==> config.mk <==
export PLATFORM = ihp-sg13g2
export DESIGN_NAME = act_out_buffer_flat
export DESIGN_NICKNAME = d
export VERILOG_FILES = /design/src/rtl/act_out_buffer_pkg.sv /design/src/rtl/act_out_buffer_if.sv /design/src/rtl/act_out_buffer_vld_delay.sv /design/src/rtl/act_out_buffer.sv /design/src/flat_wrapper.sv
export SDC_FILE = /design/constraint.sdc
export NUM_CORES = 1
export LEC_CHECK = 0
export BUFFER_PORTS_ARGS = -buffer_cell sg13g2_buf_4
export CAP_MARGIN = 20
export CORE_MARGIN = 25
export CORE_UTILIZATION = 55
export CTS_CLUSTER_SIZE = 4
export DETAILED_ROUTE_END_ITERATION = 12
export PLACE_DENSITY = 0.88
export SYNTH_ARGS = -nofsm -noshare
export SYNTH_HDL_FRONTEND = slang
export SYNTH_SLANG_ARGS = --single-unit
==> constraint.sdc <==
create_clock -name clk -period 1.2 [get_ports clk]
set_input_delay 0.06 -clock clk [delete_from_list [all_inputs] [get_ports clk]]
set_output_delay 0.06 -clock clk [all_outputs]
set_load 0.005 [all_outputs]
==> src/rtl/act_out_buffer_pkg.sv <==
// +----------------------------------------------------------------------------+
// | act_out_buffer_pkg                                                          |
// | Shared constants and FILL/DRAIN state encoding for the activation buffer.   |
// | Revision: 1.0                                                               |
// +----------------------------------------------------------------------------+
`default_nettype none

package act_out_buffer_pkg;

  localparam int AOB_D_LEN   = 32;
  localparam int AOB_ACT_LAT = 2;

  typedef enum logic [0:0] {
    ST_FILL  = 1'b0,
    ST_DRAIN = 1'b1
  } aob_state_t;

endpackage : act_out_buffer_pkg

`default_nettype wire

==> src/rtl/act_out_buffer_if.sv <==
// +----------------------------------------------------------------------------+
// | act_out_buffer_if                                                           |
// | Activation result input plus valid/ready output stream of the buffer.       |
// | Revision: 1.0                                                               |
// +----------------------------------------------------------------------------+
`default_nettype none

interface act_out_buffer_if #(
  parameter int D_LEN = 32,
  parameter int IDX_W = 4
);

  logic             in_valid;
  logic [D_LEN-1:0] act_data;
  logic [D_LEN-1:0] out_data;
  logic             out_valid;
  logic             out_ready;
  logic             out_last;
  logic [IDX_W-1:0] out_idx;

  // master: the buffer itself; slave: the surrounding layer logic
  modport master (
    input  in_valid, act_data, out_ready,
    output out_data, out_valid, out_last, out_idx
  );

  modport slave (
    output in_valid, act_data, out_ready,
    input  out_data, out_valid, out_last, out_idx
  );

endinterface : act_out_buffer_if

`default_nettype wire

==> src/rtl/act_out_buffer_vld_delay.sv <==
// +----------------------------------------------------------------------------+
// | act_out_buffer_vld_delay                                                    |
// | DEPTH-cycle valid strobe delay line, reusable for fixed-latency stages.     |
// | Revision: 1.0                                                               |
// +----------------------------------------------------------------------------+
`default_nettype none

module act_out_buffer_vld_delay #(
  parameter int DEPTH = 2
) (
  input  wire logic clk,
  input  wire logic rst,
  input  wire logic clr,
  input  wire logic vld_in,
  output logic      vld_out
);

  logic [DEPTH-1:0] pipe_q;
  logic [DEPTH-1:0] pipe_d;

  generate
    if (DEPTH == 1) begin : g_single
      always_comb begin
        pipe_d = clr ? 1'b0 : vld_in;
      end
    end else begin : g_shift
      always_comb begin
        pipe_d = clr ? '0 : {pipe_q[DEPTH-2:0], vld_in};
      end
    end
  endgenerate

  always_ff @(posedge clk or posedge rst) begin
    if (rst) begin
      pipe_q <= '0;
    end else begin
      pipe_q <= pipe_d;
    end
  end

  assign vld_out = pipe_q[DEPTH-1];

endmodule : act_out_buffer_vld_delay

`default_nettype wire

==> src/rtl/act_out_buffer.sv <==
// +----------------------------------------------------------------------------+
// | act_out_buffer                                                              |
// | Collects N_NEURON activation results, then streams them out valid/ready.    |
// | Revision: 1.0                                                               |
// +----------------------------------------------------------------------------+
`default_nettype none

module act_out_buffer
  import act_out_buffer_pkg::*;
#(
  parameter int D_LEN    = AOB_D_LEN,
  parameter int N_NEURON = 16,
  parameter int ACT_LAT  = AOB_ACT_LAT,
  parameter int IDX_W    = $clog2(N_NEURON)
) (
  input  wire logic          clk,
  input  wire logic          rst,
  input  wire logic          clr,
  act_out_buffer_if.master   bus,
  output logic               busy,
  output logic               layer_done,
  output logic               ovf_err
);

  localparam logic [IDX_W-1:0] LAST_IDX = IDX_W'(N_NEURON - 1);

  aob_state_t       state_q, state_d;
  logic [IDX_W-1:0] wr_ptr_q, wr_ptr_d;
  logic [IDX_W-1:0] rd_ptr_q, rd_ptr_d;
  logic             layer_done_q, layer_done_d;
  logic             ovf_err_q, ovf_err_d;
  logic             buf_we;
  logic             cap;
  logic [D_LEN-1:0] buf_q [N_NEURON];

  act_out_buffer_vld_delay #(
    .DEPTH (ACT_LAT)
  ) u_vld_delay (
    .clk     (clk),
    .rst     (rst),
    .clr     (clr),
    .vld_in  (bus.in_valid),
    .vld_out (cap)
  );

  always_comb begin
    state_d      = state_q;
    wr_ptr_d     = wr_ptr_q;
    rd_ptr_d     = rd_ptr_q;
    ovf_err_d    = ovf_err_q;
    layer_done_d = 1'b0;
    buf_we       = 1'b0;
    if (clr) begin
      state_d   = ST_FILL;
      wr_ptr_d  = '0;
      rd_ptr_d  = '0;
      ovf_err_d = 1'b0;
    end else begin
      case (state_q)
        ST_FILL: begin
          if (cap) begin
            buf_we = 1'b1;
            if (wr_ptr_q == LAST_IDX) begin
              wr_ptr_d = '0;
              state_d  = ST_DRAIN;
            end else begin
              wr_ptr_d = wr_ptr_q + IDX_W'(1);
            end
          end
        end
        ST_DRAIN: begin
          // The upstream was told to stall; a result now has nowhere to go.
          if (cap) begin
            ovf_err_d = 1'b1;
          end
          if (bus.out_ready) begin
            if (rd_ptr_q == LAST_IDX) begin
              rd_ptr_d     = '0;
              state_d      = ST_FILL;
              layer_done_d = 1'b1;
            end else begin
              rd_ptr_d = rd_ptr_q + IDX_W'(1);
            end
          end
        end
        default: state_d = ST_FILL;
      endcase
    end
  end

  always_ff @(posedge clk or posedge rst) begin
    if (rst) begin
      state_q      <= ST_FILL;
      wr_ptr_q     <= '0;
      rd_ptr_q     <= '0;
      layer_done_q <= 1'b0;
      ovf_err_q    <= 1'b0;
    end else begin
      state_q      <= state_d;
      wr_ptr_q     <= wr_ptr_d;
      rd_ptr_q     <= rd_ptr_d;
      layer_done_q <= layer_done_d;
      ovf_err_q    <= ovf_err_d;
    end
  end

  // Storage is deliberately left out of reset; contents are only observed in DRAIN.
  always_ff @(posedge clk) begin
    if (buf_we) begin
      buf_q[wr_ptr_q] <= bus.act_data;
    end
  end

  assign bus.out_valid = (state_q == ST_DRAIN);
  assign bus.out_data  = buf_q[rd_ptr_q];
  assign bus.out_idx   = rd_ptr_q;
  assign bus.out_last  = (state_q == ST_DRAIN) && (rd_ptr_q == LAST_IDX);
  assign busy          = (state_q == ST_DRAIN);
  assign layer_done    = layer_done_q;
  assign ovf_err       = ovf_err_q;

endmodule : act_out_buffer

`default_nettype wire

==> src/flat_wrapper.sv <==
// flat-port wrapper written by rule: the top's interface ports become plain ports
module act_out_buffer_flat import act_out_buffer_pkg::*;
#(
  parameter int D_LEN    = AOB_D_LEN,
  parameter int N_NEURON = 16,
  parameter int ACT_LAT  = AOB_ACT_LAT,
  parameter int IDX_W    = $clog2(N_NEURON)
)
  (clk, rst, clr, busy, layer_done, ovf_err, bus_in_valid, bus_act_data, bus_out_ready, bus_out_data, bus_out_valid, bus_out_last, bus_out_idx);
  act_out_buffer_if #(.D_LEN(D_LEN), .IDX_W(IDX_W)) bus_i ();
  input  wire logic clk;
  input  wire logic rst;
  input  wire logic clr;
  output logic busy;
  output logic layer_done;
  output logic ovf_err;
  input wire logic [$bits(bus_i.in_valid)-1:0] bus_in_valid;
  input wire logic [$bits(bus_i.act_data)-1:0] bus_act_data;
  input wire logic [$bits(bus_i.out_ready)-1:0] bus_out_ready;
  output wire logic [$bits(bus_i.out_data)-1:0] bus_out_data;
  output wire logic [$bits(bus_i.out_valid)-1:0] bus_out_valid;
  output wire logic [$bits(bus_i.out_last)-1:0] bus_out_last;
  output wire logic [$bits(bus_i.out_idx)-1:0] bus_out_idx;
  assign bus_i.in_valid = bus_in_valid;
  assign bus_i.act_data = bus_act_data;
  assign bus_i.out_ready = bus_out_ready;
  assign bus_out_data = bus_i.out_data;
  assign bus_out_valid = bus_i.out_valid;
  assign bus_out_last = bus_i.out_last;
  assign bus_out_idx = bus_i.out_idx;
  act_out_buffer #(.D_LEN(D_LEN), .N_NEURON(N_NEURON), .ACT_LAT(ACT_LAT), .IDX_W(IDX_W)) u_core (.clk(clk), .rst(rst), .clr(clr), .bus(bus_i), .busy(busy), .layer_done(layer_done), .ovf_err(ovf_err));
endmodule
==> metrics.md, run 1 <==
| Metric | Value |
|---|---|
| Status | `complete, but fails checks` |
| Failing checks | `max-fanout violations, negative setup slack` |
| Clock latency on the worst-skew pair | `400 ps` |
| GRT Util Overall | `13.7%` |
| Clk root buf | `buf_16` |
| Number of buffers created by CTS | `181` |
| Number of top-level pins | `78` |
| Htree depth | `5` |
| WL per Instance | `54.9 um` |
| Clock buffer depth | `4` |
| Critical Path RT | `1140 ps` |
| Area Growth Syn to Fin | `41.4%` |
| DRT antenna net count | `0` |
| Rows | `75` |
| LEAKAGE | `1930 nW` |
| Commonest cells post-synth | `mux2_1, dfrbpq_1, mux4_1` |
| Startpoint types | `flop` |
| DRC viols | `0` |
| Number of buffers added on ports | `77` |
| Initial antenna violation count | `0` |
| Number of diodes | `0` |
| Top-count cell post-synth | `mux2_1` |
| Number of DRC markers in iteration 0 | `2039` |
| Count of pins over their slew limit | `0` |
| Pins over their fanout limit | `1` |
| Cell Pwr Density | `921 nW/um2` |
| Synth Area per Inst | `30.3 um2` |
| Ys Warns | `1` |
| Sequential share of the synthesized area | `57.1%` |
| Slew headroom | `87.3%` |
| CORE AREA | `81000 um2` |
| Ratio of cells with drive above 1 in the final layout | `21.8%` |
| PnR worst setup slack | `-583 ps` |
| Metal3 WL | `48800 um` |
| Pin count of the biggest net entering global routing | `17` |
| Final Hold Fails | `0` |
| Metal4 routed WL | `15800 um` |
| DP Wirelength | `59300 um` |
| RSZ-0062 raised after global routing | `true` |
| Die height | `336 um` |
| Final Power | `0.0586 W` |
| Post-Syn Area | `45000 um2` |
| Final core occ | `78.6%` |
| Filler cell count in the final layout | `2061` |
| Setup Viol. Count Final | `545` |
| Top cells by area, synth | `dfrbpq_1, mux2_1, mux4_1` |
| # clock sinks | `525` |
| Number of global-route vias before repair | `18000` |
| Yosys cell types | `30` |
| CP Max Fanout | `8` |
| DR vias | `18800` |
| Max Cap Viol | `0` |
| WS Path Type | `reg2out` |
| Initial cell density of the core | `55.6%` |
| Well Taps | `0` |
| TritonCTS clock tree | `built` |
| Area leader, netlist | `dfrbpq_1` |
| Post-route minimum period | `1780 ps` |
| Die X | `336 um` |
| Clock skew | `15.7 ps` |
| TritonRoute pass-1 iters | `5` |
| Post-synthesis register bit count | `525` |
| FMAX | `561 MHz` |
| Critical path arrival | `1720 ps` |
| Smallest hold slack | `92.7 ps` |
| Worst Tran Pin Value | `318 ps` |
| Via density | `7.62` |
| First-pass GRT wire length | `169000 um` |
| Placer Congestion | `0.479` |
| GRT Residual Overflow | `0` |
| Total Nets Final | `2505` |
| Metal2 Routed Length | `70900 um` |
| Die ar. | `113000 um2` |
| Final wirelength | `136000 um` |
| CP Capture Type | `output pin` |
| Worst-path clk slew | `20 ps` |
| Worst Hold Class | `in2reg` |
| Final worst-path cycle share | `149%` |
| Main flop type after synthesis | `dfrbpq_1` |
| Pre-CTS setup slack | `-42.4 ps` |
| Yosys top cell area share | `57.1%` |
| Mapped Cells | `1487` |
| VDD IR max | `10.9 mV` |
==> per-stage QoR <==
stage	instances	setup TNS (ps)	cell area (um2)
final	2472	-90520	63600
after global routing	2472	-118370	63600
after CTS	2427	-20490	61400
after detailed placement	2151	-1690	50600
after global placement	2151	-4090	50600
after floorplan	1998	0	48700
==> kinds of logic after synthesis <==
group / synth area share (%)
flip-flops: 57.1
AO/OA/AOI/OAI: 0.536
AND/OR/NAND/NOR: 1.46
buffers and inverters: 6.89
multiplexers: 33.7
other: 0.0161
XOR/XNOR: 0.226
==> worst max-delay path, stage by stage (launching register included) <==
cell      delay [ps]
dfrbpq_2         250
buf_8            130
buf_16            80
mux2_1           160
a221oi_1         300
or2_1            170
a221oi_1         110
buf_4            130
==> power by group <==
part | internal, W | switching (W)
combinational | 0.00131 | 0.00120
sequential | 0.0245 | 0.000335
clock | 0.0224 | 0.00891
total | 0.0482 | 0.0104
==> layer usage <==
metal	vias to the layer above	share of wire [%]	GRT usage, %
Metal2	9740	52	37.2
Metal4	23	12	1.96
Metal3	1508	36	17.7
Metal1	7563	-	-
Metal5	-	0.15	0.00911
==> area by class of cell <==
type,instances,area (um2),area share [%]
multi-input combinational,773,16300,25.6
clock inverter,2,12.7,0.0200
sequential,525,25700,40.4
inverter,9,52.6,0.0827
timing repair buffer,466,9490,14.9
clock buffer,185,8390,13.2
tie,512,3720,5.84
==> repair_timing <==
action                     in CTS  in global routing
setup buffers                  55                 61
gates resized for setup       130                177
pin swaps                      13                 18
setup endpoints to repair     375                549
hold endpoints to repair      218                  0
hold buffers                   35                  0
==> flip-flops by register name, indices dropped and copies added, names as in the netlist <==
signal / flops
u_core.buf_q: 512
u_core.bus.out_idx: 4
u_core.bus.out_valid: 1
u_core.layer_done: 1
u_core.ovf_err: 1
u_core.u_vld_delay.pipe_q: 2
u_core.wr_ptr_q: 4
==> layout by cell type, fill, tap and decap left out <==
cell type        n
mux2_1         525
dfrbpq_1       521
tiehi          512
buf_16         276
mux4_1         148
buf_1          120
buf_8          103
buf_4           78
buf_2           39
dlygate4sd3_1   35
nor2_1          12
nor2_2          11
inv_1            8
o21ai_1          8
nand2_2          7
a221oi_1         6
a21oi_1          5
nand2b_1         5
nand3_1          4
nor2b_2          4
nand4_1          4
xor2_1           4
nand2b_2         4
a21oi_2          4
nor2b_1          4
dfrbpq_2         4
nand2_1          3
xnor2_1          3
inv_2            3
or2_1            3
and2_1           2
nor3_1           2
nor4_2           2
nor3_2           2
mux2_2           1
==> worst paths after layout <==
check / cells past startpoint / startpoint / slack, ps / to
hold / removal: 3 / bus_act_data[31] / 90 / u_core.buf_q[14][31]$_DFFE_PP_
setup / recovery: 7 / u_core.bus.out_idx[2]$_DFFE_PP0P_ / -580 / bus_out_data[24]
min in group asynchronous: 3 / rst / 390 / u_core.bus.out_idx[3]$_DFFE_PP0P_
max in group asynchronous: 4 / rst / 520 / u_core.bus.out_idx[2]$_DFFE_PP0P_
hold reg to reg: 1 / u_core.u_vld_delay.pipe_q[0]$_DFF_PP0_ / 270 / u_core.u_vld_delay.pipe_q[1]$_DFF_PP0_
setup reg to reg: 9 / u_core.u_vld_delay.pipe_q[1]$_DFF_PP0_ / -310 / u_core.buf_q[9][2]$_DFFE_PP_
Note: power is estimated with default switching activity, not from simulation.
==> inputs of run 2 (changes only) <==
Settings changed: PLACE_DENSITY 0.88 to 0.85.
Clock period 1.2 ns to 2.1 ns, I/O delays scaled along.
==> run 2 against run 1 <==
  * The run ends with max-fanout violations unresolved
  * Total power shrank 44%
  * Count of clock-buffer cells in the layout is the same
  * Wire length shrank 31%
  * Clock power shrank 45%
  * Via count shrank 18%
  * Critical endpoint is now u_core.buf_q[11][18]$_DFFE_PP_
==> metrics.md, run 2 (same netlist as run 1, synthesis figures left out) <==
| Metric | Value |
|---|---|
| TritonCTS clock tree | `built (unchanged)` |
| GRT Util Overall | `10.8% (was 13.7%)` |
| DRC viols | `0 (unchanged)` |
| Die ar. | `113000 um2 (unchanged)` |
| Worst-path clk slew | `20 ps (about the same)` |
| Clock latency on the worst-skew pair | `390 ps (was 400 ps)` |
| Clk root buf | `buf_16 (unchanged)` |
| FMAX | `509 MHz` |
| Pins over their fanout limit | `1 (unchanged)` |
| Pre-CTS setup slack | `360 ps (was -42.4 ps)` |
| First-pass GRT wire length | `138000 um (was 169000 um)` |
| Number of diodes | `0 (unchanged)` |
| Most frequent cells in the layout | `mux2_1, dfrbpq_1, tiehi (unchanged)` |
| Failing checks | `max-fanout violations (was max-fanout violations, negative setup slack)` |
| Final worst-path cycle share | `93.6%` |
| VDD IR max | `6.35 mV (was 10.9 mV)` |
| Cell Pwr Density | `567 nW/um2 (was 921 nW/um2)` |
| Critical path arrival | `2220 ps (was 1720 ps)` |
| Worst Tran Pin Value | `542 ps (was 318 ps)` |
| DP Wirelength | `57600 um (was 59300 um)` |
| Number of buffers added on ports | `77 (unchanged)` |
| Metal4 routed WL | `4430 um (was 15800 um)` |
| Max Cap Viol | `0 (unchanged)` |
| WS Path Type | `reg2reg (was reg2out)` |
| Post-route minimum period | `1960 ps` |
| Htree depth | `5 (unchanged)` |
| # clock sinks | `525 (unchanged)` |
| Metal2 Routed Length | `53500 um (was 70900 um)` |
| Number of DRC markers in iteration 0 | `1085 (was 2039)` |
| Status | `complete, but fails checks (unchanged)` |
| Multi-input gate area | `16200 um2 (was 16300 um2)` |
| Filler cell count in the final layout | `2841 (was 2061)` |
| CP Max Fanout | `8 (unchanged)` |
| PnR worst setup slack | `135 ps (was -583 ps)` |
| Area Growth Syn to Fin | `27.8% (was 41.4%)` |
| Pin count of the biggest net entering global routing | `17 (unchanged)` |
| Dpl cell area | `48600 um2 (was 50600 um2)` |
| Total Nets Final | `2365 (was 2505)` |
| LEAKAGE | `2060 nW (was 1930 nW)` |
| Startpoint types | `flop (unchanged)` |
| Critical Path RT | `2350 ps (was 1140 ps)` |
| Most flops, register | `u_core.buf_q (unchanged)` |
| Non-filler cells, final | `2332 (was 2472)` |
| Final wirelength | `93800 um (was 136000 um)` |
| GRT Residual Overflow | `0 (unchanged)` |
| DR vias | `15400 (was 18800)` |
| CP Capture Type | `flop (was output pin)` |
| Number of top-level pins | `78 (unchanged)` |
| Die X | `336 um (unchanged)` |
| Well Taps | `0 (unchanged)` |
| Final Power | `0.0326 W (was 0.0586 W)` |
| Final Hold Fails | `0 (unchanged)` |
| Number of buffers created by CTS | `181 (unchanged)` |
| Number of global-route vias before repair | `16400 (was 18000)` |
| Count of pins over their slew limit | `0 (unchanged)` |
| Commonest non-fill, non-tap cell in the layout | `mux2_1 (unchanged)` |
| TritonRoute pass-1 iters | `5 (unchanged)` |
| Rows | `75 (unchanged)` |
| Seq. cell area | `25700 um2 (about the same)` |
| CORE AREA | `81000 um2 (unchanged)` |
| Initial antenna violation count | `0 (unchanged)` |
| Setup TNS | `0 ps (was -90520 ps)` |
| Max FFs per register | `512 (unchanged)` |
| DRT antenna net count | `0 (unchanged)` |
| Worst Hold Class | `in2async (was in2reg)` |
| Clock skew | `9.71 ps (was 15.7 ps)` |
| Die height | `336 um (unchanged)` |
| WL per Instance | `40.2 um (was 54.9 um)` |
| Clock buffer depth | `4 (unchanged)` |
| Placer Congestion | `0.477 (was 0.479)` |
| Final instance area | `57500 um2 (was 63600 um2)` |
| RSZ-0062 raised after global routing | `false (was true)` |
| Metal3 WL | `35800 um (was 48800 um)` |
| Setup Viol. Count Final | `0 (was 545)` |
| Via density | `6.60 (was 7.62)` |
| Dpl cells | `2114 (was 2151)` |
| Ratio of cells with drive above 1 in the final layout | `14.9% (was 21.8%)` |
| Initial cell density of the core | `55.6% (unchanged)` |
| Slew headroom | `78.4% (was 87.3%)` |
[run 2: critical path, stage by stage (launching register included)]
cell and delay (ps):
dfrbpq_1 210, nor2b_2 220, nand4_1 380, nor2_1 530
buf_4 310, mux2_1 190
[run 2: final timing paths]
check,startpoint,endpoint,slack (ps),cells after the start
max in group asynchronous,rst,u_core.bus.out_idx[3]$_DFFE_PP0P_,1740,3
min in group clk,bus_act_data[29],u_core.buf_q[2][29]$_DFFE_PP_,90,3
min reg2reg,u_core.u_vld_delay.pipe_q[0]$_DFF_PP0_,u_core.u_vld_delay.pipe_q[1]$_DFF_PP0_,260,1
max,u_core.u_vld_delay.pipe_q[1]$_DFF_PP0_,u_core.buf_q[11][18]$_DFFE_PP_,140,5
min,rst,u_core.bus.out_valid$_DFF_PP0_,80,2
max reg2reg,u_core.u_vld_delay.pipe_q[1]$_DFF_PP0_,u_core.buf_q[11][18]$_DFFE_PP_,140,5
[run 2: layout make-up]
cell class | count | share of cell area [%]
flip-flops and latches | 525 | 44.7
multi-input cells | 773 | 28.1
clock buffers | 185 | 14.6
tie cells | 512 | 6.46
repair buffers | 326 | 5.98
inverters | 9 | 0.0883
clock inverters | 2 | 0.0221
[run 2: metal layers]
layer   part of all wire (%)  GRT usage, %  up-vias
Metal1                     -             -     7256
Metal2                    57          29.2     7613
Metal3                    38          14.9      509
Metal4                   4.7         0.698        4
Metal5                 0.019             0        -
[run 2: stage by stage]
step | util, % | hold slack (ps)
floorplan | - | 195
finish | 71.0 | 83.4
global placement | 60.0 | 262
CTS | 71.0 | 19.8
detailed placement | 60.0 | 260
global route | 71.0 | 15.9
[run 2: what timing repair did]
item	in CTS	in global routing
hold buffers	31	0
gates resized for setup	2	11
endpoints found under the hold margin	88	0
setup buffers	0	0
setup endpoints to repair	3	23
[run 2: report_power, final]
part / internal [W] / switching [W]
Clock: 0.0128 / 0.00446
Sequential: 0.0140 / 0.000142
Combinational: 0.000689 / 0.000524
Total: 0.0275 / 0.00512
==> inputs of run 3 (changes only) <==
Settings changed: CORE_UTILIZATION 55 to 45, PLACE_DENSITY 0.85 to 0.73.
==> run 3 against run 2 <==
  * The run still ends with max-fanout violations unresolved
  * Setup slack lost 16 ps
  * Flip-flop and latch count is the same
  * Global-route usage shrank 2.8 points
  * Register-to-register slack gained 220 ps
  * Sequential share of layout area shrank 0.11 points
  * First-iteration DRC count shrank 52%
  * Highest routed layer unchanged
  * Critical endpoint is now bus_out_data[12]
  * Hold slack lost 3.2 ps
  * Via count shrank 9.1%
  * Maximum frequency shrank 0.83%
==> metrics.md, run 3 (same netlist as run 1, synthesis figures left out) <==
| Metric | Value |
|---|---|
| Initial antenna violation count | `0 (unchanged)` |
| Area Growth Syn to Fin | `28.1% (was 27.8%)` |
| TritonCTS clock tree | `built (unchanged)` |
| Cell Pwr Density | `562 nW/um2 (was 567 nW/um2)` |
| Final worst-path cycle share | `94.3% (was 93.6%)` |
| Worst Tran Pin Value | `482 ps (was 542 ps)` |
| DP Wirelength | `57800 um (was 57600 um)` |
| GRT Residual Overflow | `0 (unchanged)` |
| Number of top-level pins | `78 (unchanged)` |
| Die ar. | `134000 um2 (was 113000 um2)` |
| Status | `complete, but fails checks (unchanged)` |
| Count of pins over their slew limit | `0 (unchanged)` |
| Pins over their fanout limit | `1 (unchanged)` |
| First-pass GRT wire length | `123000 um (was 138000 um)` |
| Commonest non-fill, non-tap cell in the layout | `mux2_1 (unchanged)` |
| Number of buffers created by CTS | `181 (unchanged)` |
| Failing checks | `max-fanout violations (unchanged)` |
| DRT antenna net count | `0 (unchanged)` |
| DR vias | `14000 (was 15400)` |
| Number of diodes | `0 (unchanged)` |
| TritonRoute pass-1 iters | `4 (was 5)` |
| Most flops, register | `u_core.buf_q (unchanged)` |
| Total Nets Final | `2368 (was 2365)` |
| Final wirelength | `82300 um (was 93800 um)` |
| Slew headroom | `80.8% (was 78.4%)` |
| Critical Path RT | `2000 ps (was 2350 ps)` |
| Clock latency on the worst-skew pair | `400 ps (was 390 ps)` |
| Number of DRC markers in iteration 0 | `516 (was 1085)` |
| RSZ-0062 raised after global routing | `false (unchanged)` |
| Critical path arrival | `1880 ps (was 2220 ps)` |
| Pin count of the biggest net entering global routing | `17 (unchanged)` |
| Setup TNS | `0 ps (unchanged)` |
| Most frequent cells in the layout | `mux2_1, dfrbpq_1, tiehi (unchanged)` |
| Smallest hold slack | `80.3 ps (was 83.4 ps)` |
| Ratio of cells with drive above 1 in the final layout | `14.6% (was 14.9%)` |
| Die height | `366 um (was 336 um)` |
| Htree depth | `5 (unchanged)` |
| Post-route minimum period | `1980 ps (was 1960 ps)` |
| Clock buffer depth | `4 (unchanged)` |
| Rows | `83 (was 75)` |
| Via density | `5.99 (was 6.60)` |
| Worst-path clk slew | `20 ps (about the same)` |
| Die X | `366 um (was 336 um)` |
| Setup Viol. Count Final | `0 (unchanged)` |
| Number of global-route vias before repair | `15700 (was 16400)` |
| Setup bufs post-CTS | `0 (unchanged)` |
| Initial cell density of the core | `45.5% (was 55.6%)` |
| Max Cap Viol | `0 (unchanged)` |
| CP Capture Type | `output pin (was flop)` |
| Well Taps | `0 (unchanged)` |
| Number of buffers added on ports | `77 (unchanged)` |
| Worst r2r path cells | `5 (unchanged)` |
| WL per Instance | `35.2 um (was 40.2 um)` |
| Clock skew | `15.5 ps (was 9.71 ps)` |
| Max FFs per register | `512 (unchanged)` |
| # clock sinks | `525 (unchanged)` |
| FMAX | `505 MHz (was 509 MHz)` |
| VDD IR max | `6.12 mV (was 6.35 mV)` |
| Filler cell count in the final layout | `4483 (was 2841)` |
| GRT Util Overall | `8.06% (was 10.8%)` |
| Clk root buf | `buf_16 (unchanged)` |
| Final Hold Fails | `0 (unchanged)` |
| Placer Congestion | `0.494 (was 0.477)` |
| CP Max Fanout | `8 (unchanged)` |
| WS Path Type | `reg2out (was reg2reg)` |
| LEAKAGE | `3140 nW (was 2060 nW)` |
| CORE AREA | `98900 um2 (was 81000 um2)` |
| Startpoint types | `flop (unchanged)` |
| Worst Hold Class | `in2async (unchanged)` |
| DRC viols | `0 (unchanged)` |
run 3: changes by cell type in the layout (fill, tap and decap cells not counted), sizes merged:
cell         change
dlygate4sd3      +1
buf              +2
run 3: cell type report:
class,count,area (um2),share of cell area [%]
clock buffers,185,8390,14.6
clock inverters,2,12.7,0.0220
repair buffers,329,3580,6.20
flip-flops and latches,525,25700,44.6
multi-input cells,773,16200,28.1
tie cells,512,3720,6.45
inverters,9,50.8,0.0881
run 3: worst max-delay path: stages (launching register included):
cell and delay, ps:
dfrbpq_1 340, buf_2 260, buf_2 270, mux4_1 300, mux4_1 220, buf_4 90
run 3: where the power goes:
part	internal, W	switching (W)
clock	0.0128	0.00434
sequential	0.0140	0.000122
combinational	0.000691	0.000478
total	0.0275	0.00494
run 3: layer usage:
layer,global-route usage [%],up-vias,routed length [um]
Metal4,0,2,772
Metal1,-,7265,-
Metal5,0,-,2
Metal3,13.3,125,36900
Metal2,19.5,6586,44600
run 3: repair_timing:
action | CTS | global route
pin swaps | 0 | 0
hold buffers | 32 | 0
endpoints found under the hold margin | 62 | 0
endpoints found under the setup margin | 1 | 6
resized for setup | 1 | 4
run 3: worst paths after layout:
check                                                        from  slack [ps]                                     end
hold / removal                                                rst          80              u_core.ovf_err$_DFFE_PP0P_
min in group clk                                  bus_act_data[4]          90            u_core.buf_q[6][4]$_DFFE_PP_
hold reg to reg            u_core.u_vld_delay.pipe_q[0]$_DFF_PP0_         260  u_core.u_vld_delay.pipe_q[1]$_DFF_PP0_
setup / recovery                u_core.bus.out_idx[2]$_DFFE_PP0P_         120                        bus_out_data[12]
max in group asynchronous                                     rst        1730             u_core.layer_done$_DFF_PP0_
setup reg to reg           u_core.u_vld_delay.pipe_q[1]$_DFF_PP0_         360           u_core.buf_q[9][22]$_DFFE_PP_
run 3: stage by stage:
stage	utilization (%)	power, W	setup slack, ps	cell area (um2)	instances
2_1_floorplan	-	0.0149	879	48700	1998
3_3_place_gp	49.2	0.0153	402	48700	2116
3_5_place_dp	49.2	0.0154	329	48700	2116
4_1_cts	58.3	0.0325	9.22	57600	2335
5_1_grt	58.3	0.0331	14.3	57600	2335
6_report	58.3	0.0324	119	57600	2335
